<file path="src/rtl/ps2_key_event_decoder.sv">
// PS/2 scan-code consumer: pops FIFO bytes, decodes E0/F0 prefixes into key events, tracks held keys and modifiers.
// Optional build macro PS2_REPEAT_FILTER_EN suppresses the event strobe for typematic makes.
module ps2_key_event_decoder #(
    parameter int          CNT_W    = 8,
    parameter logic [7:0]  EXT_CODE = 8'hE0,
    parameter logic [7:0]  BRK_CODE = 8'hF0
) (
    input  logic             clk,
    input  logic             clrn,
    input  logic [7:0]       data,
    input  logic             ready,
    input  logic             overflow,
    output logic             nextdata_n,
    output logic             evt_valid,
    output logic [7:0]       evt_code,
    output logic             evt_ext,
    output logic             evt_break,
    output logic             evt_repeat,
    output logic [7:0]       cur_key,
    output logic             cur_ext,
    output logic [CNT_W-1:0] key_count,
    output logic             shift_held,
    output logic             ctrl_held,
    output logic             caps_lock,
    output logic             err,
    output logic             ovf_seen
);

`ifdef PS2_REPEAT_FILTER_EN
    localparam bit REPEAT_FILTER = 1'b1;
`else
    localparam bit REPEAT_FILTER = 1'b0;
`endif

    typedef enum logic [1:0] {HS_RUN, HS_POP, HS_GAP} hs_state_t;
    typedef enum logic [1:0] {D_NORM, D_EXT, D_BRK, D_EXT_BRK} dec_state_t;

    hs_state_t  hs_state, hs_next;
    dec_state_t dec_state, dec_next;

    logic accept;
    logic is_evt, ev_ext, ev_brk, is_err;
    logic is_lsh, is_rsh, is_ctl, is_caps, is_mod, mod_held;
    logic cur_match, is_rep, emit;
    logic lshift_q, rshift_q, caps_down;

    assign accept     = (hs_state == HS_RUN) && ready;
    assign shift_held = lshift_q | rshift_q;

    // GAP absorbs the FIFO's pointer/ready update latency so no byte is popped twice.
    always_comb begin
        // NOTE: every output of a combinational block gets a default first, so no path can infer a latch.
        hs_next = hs_state;
        case (hs_state)
            HS_RUN:  if (ready) hs_next = HS_POP;
            HS_POP:  hs_next = HS_GAP;
            HS_GAP:  hs_next = HS_RUN;
            default: hs_next = HS_RUN;
        endcase
    end

    always_comb begin
        dec_next = dec_state;
        is_evt   = 1'b0;
        ev_ext   = 1'b0;
        ev_brk   = 1'b0;
        is_err   = 1'b0;
        if (data == 8'h00 || data == 8'hFF) begin
            is_err   = 1'b1;
            dec_next = D_NORM;
        end else if (data == EXT_CODE) begin
            is_err   = (dec_state != D_NORM);
            dec_next = D_EXT;
        end else if (data == BRK_CODE) begin
            case (dec_state)
                D_NORM:  dec_next = D_BRK;
                D_EXT:   dec_next = D_EXT_BRK;
                default: begin
                    is_err   = 1'b1;
                    dec_next = D_BRK;
                end
            endcase
        end else begin
            is_evt   = 1'b1;
            ev_ext   = (dec_state == D_EXT) || (dec_state == D_EXT_BRK);
            ev_brk   = (dec_state == D_BRK) || (dec_state == D_EXT_BRK);
            dec_next = D_NORM;
        end
    end

    // Modifiers never occupy cur_key; their own held flag decides whether a make is typematic.
    always_comb begin
        is_lsh    = (data == 8'h12) && !ev_ext;
        is_rsh    = (data == 8'h59) && !ev_ext;
        is_ctl    = (data == 8'h14);
        is_caps   = (data == 8'h58) && !ev_ext;
        is_mod    = is_lsh | is_rsh | is_ctl | is_caps;
        mod_held  = (is_lsh & lshift_q) | (is_rsh & rshift_q) | (is_ctl & ctrl_held) | (is_caps & caps_down);
        cur_match = (cur_key != 8'h00) && ({ev_ext, data} == {cur_ext, cur_key});
        is_rep    = is_evt && !ev_brk && (is_mod ? mod_held : cur_match);
        emit      = is_evt && !(REPEAT_FILTER && is_rep);
    end

    always_ff @(posedge clk) begin
        // NOTE: state registers use non-blocking assignments so every flop samples pre-edge values.
        if (!clrn) begin
            hs_state   <= HS_RUN;
            dec_state  <= D_NORM;
            nextdata_n <= 1'b1;
            evt_valid  <= 1'b0;
            evt_code   <= 8'h00;
            evt_ext    <= 1'b0;
            evt_break  <= 1'b0;
            evt_repeat <= 1'b0;
            err        <= 1'b0;
            cur_key    <= 8'h00;
            cur_ext    <= 1'b0;
            key_count  <= '0;
            lshift_q   <= 1'b0;
            rshift_q   <= 1'b0;
            ctrl_held  <= 1'b0;
            caps_down  <= 1'b0;
            caps_lock  <= 1'b0;
            ovf_seen   <= 1'b0;
        end else begin
            hs_state   <= hs_next;
            nextdata_n <= (hs_next != HS_POP);
            ovf_seen   <= overflow;
            evt_valid  <= 1'b0;
            evt_ext    <= 1'b0;
            evt_break  <= 1'b0;
            evt_repeat <= 1'b0;
            err        <= 1'b0;
            if (accept) begin
                dec_state <= dec_next;
                err       <= is_err;
                if (emit) begin
                    evt_valid  <= 1'b1;
                    evt_code   <= data;
                    evt_ext    <= ev_ext;
                    evt_break  <= ev_brk;
                    evt_repeat <= is_rep;
                end
                if (is_evt) begin
                    if (is_mod) begin
                        if (is_lsh)  lshift_q  <= !ev_brk;
                        if (is_rsh)  rshift_q  <= !ev_brk;
                        if (is_ctl)  ctrl_held <= !ev_brk;
                        if (is_caps) caps_down <= !ev_brk;
                        if (is_caps && !ev_brk && !caps_down) caps_lock <= !caps_lock;
                    end else if (!ev_brk) begin
                        if (!cur_match) begin
                            key_count <= key_count + CNT_W'(1);
                            cur_key   <= data;
                            cur_ext   <= ev_ext;
                        end
                    end else if (cur_match) begin
                        cur_key <= 8'h00;
                        cur_ext <= 1'b0;
                    end
                end
            end
        end
    end

endmodule

</file>
<file path="config.mk">
export PLATFORM = asap7
export DESIGN_NAME = ps2_key_event_decoder
export DESIGN_NICKNAME = d
export VERILOG_FILES = /design/src/rtl/ps2_key_event_decoder.sv
export SDC_FILE = /design/constraint.sdc
export NUM_CORES = 1
export LEC_CHECK = 0
export BUFFER_PORTS_ARGS = -buffer_cell BUFx2_ASAP7_75t_R
export CELL_PAD_IN_SITES_DETAIL_PLACEMENT = 1
export CELL_PAD_IN_SITES_GLOBAL_PLACEMENT = 2
export CORE_ASPECT_RATIO = 0.5
export CORE_MARGIN = 1.5
export CORE_UTILIZATION = 38
export CORNER = BC
export CTS_CLUSTER_SIZE = 20
export DETAILED_ROUTE_END_ITERATION = 12
export PLACE_DENSITY = 0.87
export SYNTH_ARGS = -nofsm -noshare
export SYNTH_HDL_FRONTEND = slang
export SYNTH_SLANG_ARGS = --single-unit
</file>
<file path="constraint.sdc">
# times in ps, capacitances in fF
create_clock -name clk -period 485 [get_ports clk]
set_input_delay 97 -clock clk [delete_from_list [all_inputs] [get_ports clk]]
set_output_delay 97 -clock clk [all_outputs]
set_load 3 [all_outputs]
</file>
======== Word level (Yosys, flattened, before mapping) ========
Index checks and enable logic that the tools add are counted.
cells by class
  add/subtract/negate cells ............... 1
  equal/unequal tests ..................... 15
  muxes and demuxes ....................... 27
  bitwise operators ....................... 14
  reductions and logical operators ........ 32
operator list
  operator                                                                 number
  8-bit == test, second input constant                                     3
  8-bit 2-to-1 mux                                                         3
  4-bit AND reduction                                                      5
  1-bit 2-to-1 mux                                                         19
  8-bit by 5-bit == test with 1-bit output, second input constant          2
  8-bit by 7-bit == test with 1-bit output, second input constant          2
  5-bit AND reduction                                                      2
  9-bit == test                                                            1
  1-bit logical AND                                                        9
  8-bit by 1-bit adder with 8-bit output, second input constant            1
  8-bit zero test                                                          1
  2-bit 2-to-1 mux                                                         4
  8-bit nonzero test                                                       1
  1-bit bitwise OR                                                         7
  1-bit AND                                                                4
  2-bit by 1-bit == test with 1-bit output, second input constant          2
  2-bit == test, second input constant                                     2
  1-bit zero test                                                          4
  2-bit zero test                                                          2
  2-bit by 1-bit inequality test with 1-bit output, second input constant  2
  2-bit case mux with 2 select lines                                       1
  2-bit AND reduction                                                      2
  1-bit logical OR                                                         3
  1-bit NOT                                                                3
  other kinds (4)                                                          4
storage, ports and cells
  register bits ........................... 41
  bits of input ports ..................... 12

======== Depth between registers and ports, before layout ========
Gate-level depths: netlist (run 1).
  depth in word-level cells ............... 13
  mapped depth ............................ 9
  depth with buffers taken out ............ 7

======== Worst setup path before layout (run 1) ========
Ideal clock, no wire load.
  kind .................................... in2reg
  start ................................... input port data[0]
  end ..................................... register cur_ext
  library setup time ...................... 7.1 ps
  arrival ................................. 291.1 ps
  required time ........................... 477.9 ps
  setup slack ............................. 186.8 ps
  cell stages on the path ................. 8
  buffers on the path ..................... 1
  cells stage by stage .................... BUFx4f > OR4x1 > AO21x2 > NAND3x1 > AND4x2 > XNOR2x2 > OA211x2 > AO21x2
between the ends
  cells in the longest elaborated chain, start to end .. 11
  elaborated cells between the ends (all ways) .. 33
  those cells by class .................... eq/ne (10); mux (11); bitwise (4); reduce/logical (8)
RTL lines
  item                                  line        RTL
  start: declaration                    10          input logic [7:0] data,
  8-bit == test                         74          end else if (data == BRK_CODE) begin
  1-bit 2-to-1 mux                      74
  1-bit 2-to-1 mux                      71          end else if (data == EXT_CODE) begin
  1-bit 2-to-1 mux                      68          if (data == 8'h00 || data == 8'hFF) begin
  1-bit zero test                       93, 94, 96
  1-bit logical AND (on tied branches)  93, 94
  1-bit bitwise OR (3 in series)        97          is_mod = is_lsh | is_rsh | is_ctl | is_caps;
  1-bit NOT (no source line)            --
  5-bit AND reduction (no source line)  --
  end signal: assignment                155         cur_ext <= ev_ext;
  end: declaration                      20          output logic cur_ext,
Parallel ways exist; a longest one is shown, timed or not. The select of a mux whose other input is x is not followed.
A chain may end at the register's enable or synchronous reset.

======== Final worst setup path (run 1) ========
  start ................................... input port data[1]
  end ..................................... register key_count[2]
between the ends
  cells in the longest elaborated chain, start to end .. 11
  elaborated cells between the ends (all ways) .. 31
  those cells by class .................... eq/ne (8); mux (9); bitwise (6); reduce/logical (8)
RTL lines
  item                                      line        RTL
  8-bit == test                             74
  1-bit 2-to-1 mux                          74
  1-bit 2-to-1 mux                          71
  1-bit 2-to-1 mux                          68
  1-bit zero test                           93, 94, 96
  1-bit logical AND (on tied branches)      93, 94
  1-bit bitwise OR (3 in series)            97
  1-bit NOT (no source line)                --
  5-bit AND reduction (no source line) (*)  --
  end signal: assignment                    153         key_count <= key_count + CNT_W'(1);
  end: declaration                          21          output logic [CNT_W-1:0] key_count,
Mark *: on every way between the ends. The rest lies on a longest branch, timed or not.

==> results.cfg, run 1 <==
[clock_tree]
holdBufCountCts = 0
clock_sinks = 41
htree_num_levels = 2
cts_buffer_depth = 2
cts_setup_buffers = 0
cts-resized-gates = 0
cts-buffers-inserted = 5
clkSlewWorstSetupHoldPaths_ps = 18
clock_latency_ps = 43
tritoncts = built
cts_root_buf = BUFx4

[drt]
drt-wirelength-per-cell_um = 2.01
detail-route-antenna-nets = 0
dr.first_iter.drc_count = 53
totalWireLength_um = 675
route.detailed.drc = 0
wl_m2_um = 297
detail_route.first_pass.iterations = 4
vias = 2302
post_drt_via_cell_ratio = 6.87
m4_wirelength_um = 55
wl_m3_um = 297

[timing]
post_layout_worst_setup_margin_ps = 152
hold_viol = 0
slew_headroom_pct = 66.9
whs_ps = 41.4
max_slew.worst_pin.slew_ps = 106
period_needed_ps = 333
setup_violations = 0
finClkSkew_ps = 2.15
share_of_the_clock_period_used_by_the_worst_path_pct = 68.6
setup_total_negative_slack_ps = 0
max_freq_ghz = 3.01
final-max-slew-violation-count = 0
grt_setup_unrepaired = no

[global_route]
grt_pass1_wl_um = 1070
track_usage_pct = 5.65
grt_start_max_net_pins = 46
number_of_global_route_vias_before_repair = 2216
grt_overflow = 0

[worst_setup_path]
setup.reg_to_reg.worst_slack_ps = 211
critical_path_required_ps = 521
critPathArrivalTime_ps = 368
worst-setup-path-type = in -> reg
critical-path-top-delay-family = simple AND/OR/NAND/NOR gates
critical_path_fanout_max = 17
crit_slowest_cell = NAND3x1
timing.critical_path.slowest_cell_delay_ps = 67
critPathLaunchType = input port
critical_path.cell_chain = BUFx2 > OR4x1 > AO21x2 > AND3x1 > NAND3x1 > OR5x2 > XNOR2x1 > AND2x2
critical_path.n_buffers_inverters = 1
timing.critical_path.to_type = flop

[pwr]
power_per_cell_area_mw_per_mm2 = 8130
p_leak_nw = 23.3
ir_worst_vdd_mv = 3.15
totalPowerFinal_uw = 291

[floorplan]
io_pins = 47
die_area_sq_um = 150
floorplan.initialDensity_pct = 39.5
fp.coreArea_sq_um = 79.5
die-height_um = 9.43
fp-row-count = 23
dieWidth_um = 15.9

[run_status]
status = completed

[synth]
synthesis.yosys.warnings = 1
synth_seq_area_share_pct = 38.1
synth_area_per_cell_sq_um = 0.125
asyncSetResetFlopFracSynth_pct = 0
synth-seq-cells = 41
postSynthCellCount = 251
total_nets_after_synthesis = 263
synth_cell_types = 36
netlist_area_sq_um = 31.4
synthFlopType = DFFHQNx1

[flow_run]
max-cap-violations = 0

[place]
place_ws_ps = 102
dp_hpwl_um = 516
dpl.cell_count = 327
gpl.final_weighted_congestion = 0.520
dpl_cell_area_sq_um = 34.7
port-buffer-count = 46

[finish]
final_layout_size_suffix_gt1_share_pct = 43.3
stdcell_area_sq_um = 35.8
fin_nets = 300
layout-area-overhead-vs-synth_pct = 14.0
layout_commonest_cell = BUFx2
most-common-layout-cells = 46 x BUFx2, 44 x INVx1, 41 x DFFHQNx1
antenna-diode-count = 0
post_layout_nonfiller_instances = 335
postLayoutCoreUtil_pct = 45.1
layout.filler_cells = 532

[worst_hold_path]
holdCritPathClass = reg -> reg
[worst paths after layout]
kind	from	endpoint	cells past startpoint
min	hs_state[1]$_SDFF_PN0_	hs_state[1]$_SDFF_PN0_	1
max reg2reg	hs_state[1]$_SDFF_PN0_	key_count[3]$_SDFFE_PN0P_	6
min reg2reg	hs_state[1]$_SDFF_PN0_	hs_state[1]$_SDFF_PN0_	1
max	data[1]	key_count[2]$_SDFFE_PN0P_	8
[registers in the layout (all words and copies together) (netlist names), 2 cells and up]
register and cells:
cur_key 8, hs_state 2, dec_state 2, key_count 8, evt_code 8
[synth_stat cells, drive strengths merged, types with 5 or more instances]
cell     n  area [sq um]
AND2    12          1.05
AND3    20          1.75
AO21    14          1.37
BUF     16          1.43
DFFHQN  41          12.0
INV     44          1.92
NAND2   13          1.14
NOR2     7         0.671
OA21     6         0.612
OA211   22          2.57
OAI21    5         0.583
OR2      6         0.525
OR3      6         0.539
OR4      7         0.714
XNOR2    6         0.991
[metal layers]
layer  global-route usage, %  share of wire [%]
M2                      13.1                 44
M3                      10.4                 44
M4                      2.29                8.1
M5                      1.84                3.7
M6                         0                  0
M7                         0                  0
[layout make-up]
type	instances	area, sq um	area share (%)
Timing Repair Buffer	46	3.35	9.36
Clock inverter	1	0.0729	0.203
Multi-Input combinational cell	150	16.1	45.0
Sequential cell	41	12.0	33.4
Tap cell	46	1.34	3.74
Clock buffer	7	1.06	2.97
Inverter	44	1.92	5.37
[logic make-up (layout without fill, tap and decap cells)]
kind of cell	Yosys count	after routing	synth area share [%]
flip-flops	41	41	38.1
AND/OR/NAND/NOR	85	85	26.0
AO/OA/AOI/OAI	55	55	20.1
buffers and inverters	60	98	10.7
XOR/XNOR	10	10	5.20
[report_power, final]
group	internal (mW)	switching, mW
logic	0.0229	0.0268
registers	0.134	0.00391
clock network	0.0581	0.0453
Note: power is estimated with default switching activity, not from simulation.
==> run 2: changes to the inputs <==
--- a/config.mk
+++ b/config.mk
@@ -10,11 +10,11 @@
 export CELL_PAD_IN_SITES_GLOBAL_PLACEMENT = 2
 export CORE_ASPECT_RATIO = 0.5
 export CORE_MARGIN = 1.5
-export CORE_UTILIZATION = 38
+export CORE_UTILIZATION = 32
 export CORNER = BC
 export CTS_CLUSTER_SIZE = 20
 export DETAILED_ROUTE_END_ITERATION = 12
-export PLACE_DENSITY = 0.87
+export PLACE_DENSITY = 0.78
 export SYNTH_ARGS = -nofsm -noshare
 export SYNTH_HDL_FRONTEND = slang
 export SYNTH_SLANG_ARGS = --single-unit
==> constraint.sdc (replaced) <==
# times in ps, capacitances in fF
create_clock -name clk -period 300 [get_ports clk]
set_input_delay 60 -clock clk [delete_from_list [all_inputs] [get_ports clk]]
set_output_delay 60 -clock clk [all_outputs]
set_load 3 [all_outputs]
==> results.cfg, run 2 (same netlist as run 1, synthesis figures left out) <==
[place]
gpl.final_weighted_congestion = 0.517
port-buffer-count = 46
place_ws_ps = 15.5
dpl_cell_area_sq_um = 35.1
dp_hpwl_um = 528

[drt]
post_drt_via_cell_ratio = 6.67
dr.first_iter.drc_count = 47
wl_m3_um = 300
detail_route.first_pass.iterations = 4
m4_wirelength_um = 56
drt-wirelength-per-cell_um = 2.03
totalWireLength_um = 695
route.detailed.drc = 0
detail-route-antenna-nets = 0
wl_m2_um = 306
vias = 2281

[flow_run]
max-cap-violations = 0

[worst_setup_path]
r2r.worst_path.cells = 7
critical_path_fanout_max = 10
crit_slowest_cell = DFFHQNx1
worst-setup-path-type = reg -> reg
timing.critical_path.slowest_cell_delay_ps = 46
critical_path.cell_chain = XOR2x2 > AND4x1 > AND3x1 > AND4x2 > XNOR2x2 > OA211x2 > AO21x2
r2r-start = cur_key[4]$_SDFFE_PN0P_
reg2reg_to = cur_key[2]$_SDFFE_PN0P_
critical-path-top-delay-family = simple AND/OR/NAND/NOR gates
critical_path.n_buffers_inverters = 0
setup.reg_to_reg.worst_slack_ps = 63
timing.critical_path.to_type = flop
critical_path_required_ps = 342
critPathLaunchType = flop
critPathArrivalTime_ps = 280

[timing]
max_slew.worst_pin.slew_ps = 109
finClkSkew_ps = 2.47
period_needed_ps = 237
post_layout_worst_setup_margin_ps = 62.7
max_freq_ghz = 4.21
setup_violations = 0
final-max-slew-violation-count = 0
slew_headroom_pct = 65.8
hold_viol = 0
grt_setup_unrepaired = no
share_of_the_clock_period_used_by_the_worst_path_pct = 79.1
setup_total_negative_slack_ps = 0

[floorplan]
fp-row-count = 25
die-height_um = 10.0
die_area_sq_um = 170
floorplan.initialDensity_pct = 33.3
dieWidth_um = 17.0
io_pins = 47
fp.coreArea_sq_um = 94.4

[pwr]
ir_worst_vdd_mv = 3.33
switching_power_uw = 125
clock_power_share_pct = 40.1
p_leak_nw = 23.9
power.combinational.fraction_pct = 16.1
power_per_cell_area_mw_per_mm2 = 13900
cell_internal_pwr_uw = 384
sw_frac_of_total_pct = 24.5
share_seq_of_total_power_pct = 43.9

[clock_tree]
cts_root_buf = BUFx4
cts_setup_buffers = 0
holdBufCountCts = 0
cts-resized-gates = 0
clock_latency_ps = 43
clkSlewWorstSetupHoldPaths_ps = 20
tritoncts = built
cts_buffer_depth = 2
cts-buffers-inserted = 5
clock_sinks = 41
htree_num_levels = 2

[finish]
layout.filler_cells = 583
layout_commonest_cell = BUFx2
fin_nets = 303
stdcell_area_sq_um = 36.5
layout-area-overhead-vs-synth_pct = 16.1
final_layout_size_suffix_gt1_share_pct = 43.8
antenna-diode-count = 0
postLayoutCoreUtil_pct = 38.6
most-common-layout-cells = 46 x BUFx2, 44 x INVx1, 41 x DFFHQNx1
largestRegisters = cur_key x8, evt_code x8, key_count x8

[worst_hold_path]
endpoint_of_the_worst_hold_path = ovf_seen$_SDFF_PN0_
min_delay_path_depth = 2
holdCritPathClass = in -> reg
worst_hold_startpoint = overflow

[global_route]
grt_pass1_wl_um = 1120
track_usage_pct = 5.19
number_of_global_route_vias_before_repair = 2253
grt_start_max_net_pins = 46
grt_overflow = 0

[run_status]
status = completed
==> run 2: changes by cell type in the layout (fill, tap and decap cells not counted) <==
| cell | change |
|---|---|
| BUFx12 | +2 |
| BUFx4f | -1 |
| BUFx3 | +3 |
| INVx3 | -1 |
==> run 2: through the flow <==
stage	hold slack, ps	instances	power (mW)
after floorplan	38.9	251	0.296
after global placement	40.1	334	0.312
after detailed placement	40.6	334	0.313
after CTS	25.5	342	0.511
after global routing	24.0	342	0.522
final	26.9	342	0.508
==> run 2: worst max-delay path by stage <==
stage / startpoint / to / slack (ps) / cells past startpoint
3_5_place_dp: data[2] / cur_key[3]$_SDFFE_PN0P_ / 16 / 8
5_1_grt: cur_key[3]$_SDFFE_PN0P_ / cur_ext$_SDFFE_PN0P_ / 59 / 7
4_1_cts: cur_key[4]$_SDFFE_PN0P_ / cur_key[2]$_SDFFE_PN0P_ / 63 / 7
6_report: cur_key[4]$_SDFFE_PN0P_ / cur_key[2]$_SDFFE_PN0P_ / 63 / 7
3_3_place_gp: data[2] / cur_key[6]$_SDFFE_PN0P_ / 18 / 8
2_1_floorplan: data[0] / cur_ext$_SDFFE_PN0P_ / 39 / 8
==> run 2: worst register-to-register path, stage by stage, from the launching register on <==
cell and delay (ps):
DFFHQNx1 46, XOR2x2 28, AND4x1 22, AND3x1 18, AND4x2 34, XNOR2x2 38, OA211x2 31, AO21x2 18
==> run 2: cell type report <==
type	count	area (sq um)	area share (%)
repair buffers	49	3.62	9.91
well taps	50	1.46	4.00
multi-input cells	150	16.1	44.2
clock buffers	8	1.41	3.88
inverters	44	1.92	5.28
flip-flops and latches	41	12.0	32.8
==> run 2: metal layers <==
metal | GRT usage (%) | share of wire, %
M6 | 0 | 0
M5 | 1.95 | 4.6
M3 | 9.08 | 43
M7 | 0 | 0
M2 | 12.3 | 44
M4 | 1.98 | 8.1
==> run 2: power by group through the flow <==
stage	combinational, mW	clock [mW]	sequential, mW
after global placement	0.0817	0	0.231
after floorplan	0.0660	0	0.230
after global routing	0.0860	0.213	0.223
final	0.0817	0.204	0.223
after detailed placement	0.0824	0	0.231
after CTS	0.0827	0.205	0.223
==> run 3: changes to the inputs <==
==> constraint.sdc (replaced) <==
# times in ps, capacitances in fF
create_clock -name clk -period 210 [get_ports clk]
set_input_delay 42 -clock clk [delete_from_list [all_inputs] [get_ports clk]]
set_output_delay 42 -clock clk [all_outputs]
set_load 3 [all_outputs]
==> results.cfg, run 3 (same netlist as run 1, synthesis figures left out) <==
[timing]
setup_violations = 13
period_needed_ps = 223
slew_headroom_pct = 88.0
max_slew.worst_pin.slew_ps = 38.5
hold_viol = 0
final-max-slew-violation-count = 0
max_freq_ghz = 4.48
setup_total_negative_slack_ps = -119
share_of_the_clock_period_used_by_the_worst_path_pct = 106
grt_setup_unrepaired = yes
post_layout_worst_setup_margin_ps = -13.0
finClkSkew_ps = 2.48
whs_ps = 9.53

[global_route]
grt_start_max_net_pins = 18
track_usage_pct = 5.54
grt_overflow = 0
number_of_global_route_vias_before_repair = 2464
grt_pass1_wl_um = 1200

[finish]
fin_nets = 350
layout-area-overhead-vs-synth_pct = 29.0
final_layout_size_suffix_gt1_share_pct = 52.5
post_layout_nonfiller_instances = 389
most-common-layout-cells = 48 x BUFx3, 47 x BUFx2, 44 x INVx1
layout_commonest_cell = BUFx3
largestRegisters = cur_key x8, evt_code x8, key_count x8
antenna-diode-count = 0

[run_status]
status = complete, but fails checks
violated_checks = setup timing

[worst_setup_path]
worst-setup-path-type = reg -> reg
critical_path.cell_chain = XOR2x2 > AND4x1 > AND3x1 > AND4x2 > XNOR2x2 > OA211x2 > AO21x2
timing.critical_path.slowest_cell_delay_ps = 42
critPathArrivalTime_ps = 264
critical_path_fanout_max = 7
critical_path_required_ps = 251
critical_path.n_buffers_inverters = 0
crit_slowest_cell = DFFHQNx1
r2r-start = cur_key[6]$_SDFFE_PN0P_
timing.critical_path.from = cur_key[6]$_SDFFE_PN0P_
timing.critical_path.to_type = flop
critical-path-top-delay-family = simple AND/OR/NAND/NOR gates
critPathLaunchType = flop

[clock_tree]
clock_latency_ps = 42
cts_buffer_depth = 2
clkSlewWorstSetupHoldPaths_ps = 19
htree_num_levels = 2
tritoncts = built
cts-buffers-inserted = 5
cts-resized-gates = 0
holdBufCountCts = 0
clock_sinks = 41
cts_root_buf = BUFx4

[pwr]
ir_worst_vdd_mv = 3.00
power_per_cell_area_mw_per_mm2 = 15700
p_leak_nw = 28.6
totalPowerFinal_uw = 638

[drt]
vias = 2536
wl_m3_um = 339
drt-wirelength-per-cell_um = 1.92
route.detailed.drc = 0
post_drt_via_cell_ratio = 6.52
wl_m2_um = 330
m4_wirelength_um = 54
detail_route.first_pass.iterations = 4
detail-route-antenna-nets = 0
totalWireLength_um = 748
dr.first_iter.drc_count = 42

[place]
gpl.final_weighted_congestion = 0.531
dp_hpwl_um = 588
dpl.cell_count = 377
port-buffer-count = 46
place_ws_ps = -47.9

[floorplan]
floorplan.initialDensity_pct = 33.3
io_pins = 47
fp.coreArea_sq_um = 94.4
dieWidth_um = 17.0
die-height_um = 10.0
fp-row-count = 25
die_area_sq_um = 170

[worst_hold_path]
holdCritPathClass = in -> reg
worst_hold_startpoint = overflow

[flow_run]
max-cap-violations = 0
## run 3: final cells by class
| cell class | count | area, sq um |
|---|---|---|
| Fill cell | 628 | 53.9 |
| Clock inverter | 1 | 0.0729 |
| Clock buffer | 7 | 0.700 |
| Tap cell | 50 | 1.46 |
| Timing Repair Buffer | 95 | 7.70 |
| Multi-Input combinational cell | 151 | 16.7 |
| Inverter | 44 | 1.92 |
| Sequential cell | 41 | 12.0 |
## run 3: final timing paths
path	slack [ps]	to	depth (start not counted)
max reg2reg	-13	cur_key[3]$_SDFFE_PN0P_	7
min	10	ovf_seen$_SDFF_PN0_	2
min reg2reg	49	key_count[6]$_SDFFE_PN0P_	2
max	-13	cur_key[3]$_SDFFE_PN0P_	7
## run 3: where the power goes
group | leakage (nW) | internal, mW | switching (mW)
combinational | 21.3 | 0.0722 | 0.0705
clock | 0.560 | 0.0773 | 0.101
sequential | 6.66 | 0.310 | 0.00712
## run 3: routing by layer
metal  up-vias  GRT usage (%)  share of wire, %
M1        1018              -                 -
M2        1370           12.8                44
M3         113           10.4                45
M4          35           2.10               7.2
M5           0           1.53               3.1
M6           0              0                 0
M7           -              0                 0
## run 3: timing repair
| item | CTS | global route |
|---|---|---|
| endpoints found under the hold margin | 0 | 0 |
| gates cloned | 1 | 0 |
| setup buffers | 2 | 1 |
| endpoints found under the setup margin | 12 | 16 |
| pin swaps | 8 | 1 |
## run 3: metrics by stage
| step | instance area, sq um | util (%) |
|---|---|---|
| 6_report | 40.5 | 42.9 |
| 5_1_grt | 40.5 | 42.9 |
| 4_1_cts | 40.5 | 42.9 |
| 3_5_place_dp | 39.3 | 41.6 |
| 3_3_place_gp | 39.3 | 41.6 |
| 2_1_floorplan | 32.3 | - |
## run 3: worst register-to-register path, stage by stage (launching register included)
cell	delay [ps]
DFFHQNx1	42
XOR2x2	26
AND4x1	22
AND3x1	18
AND4x2	35
XNOR2x2	35
OA211x2	25
AO21x2	18
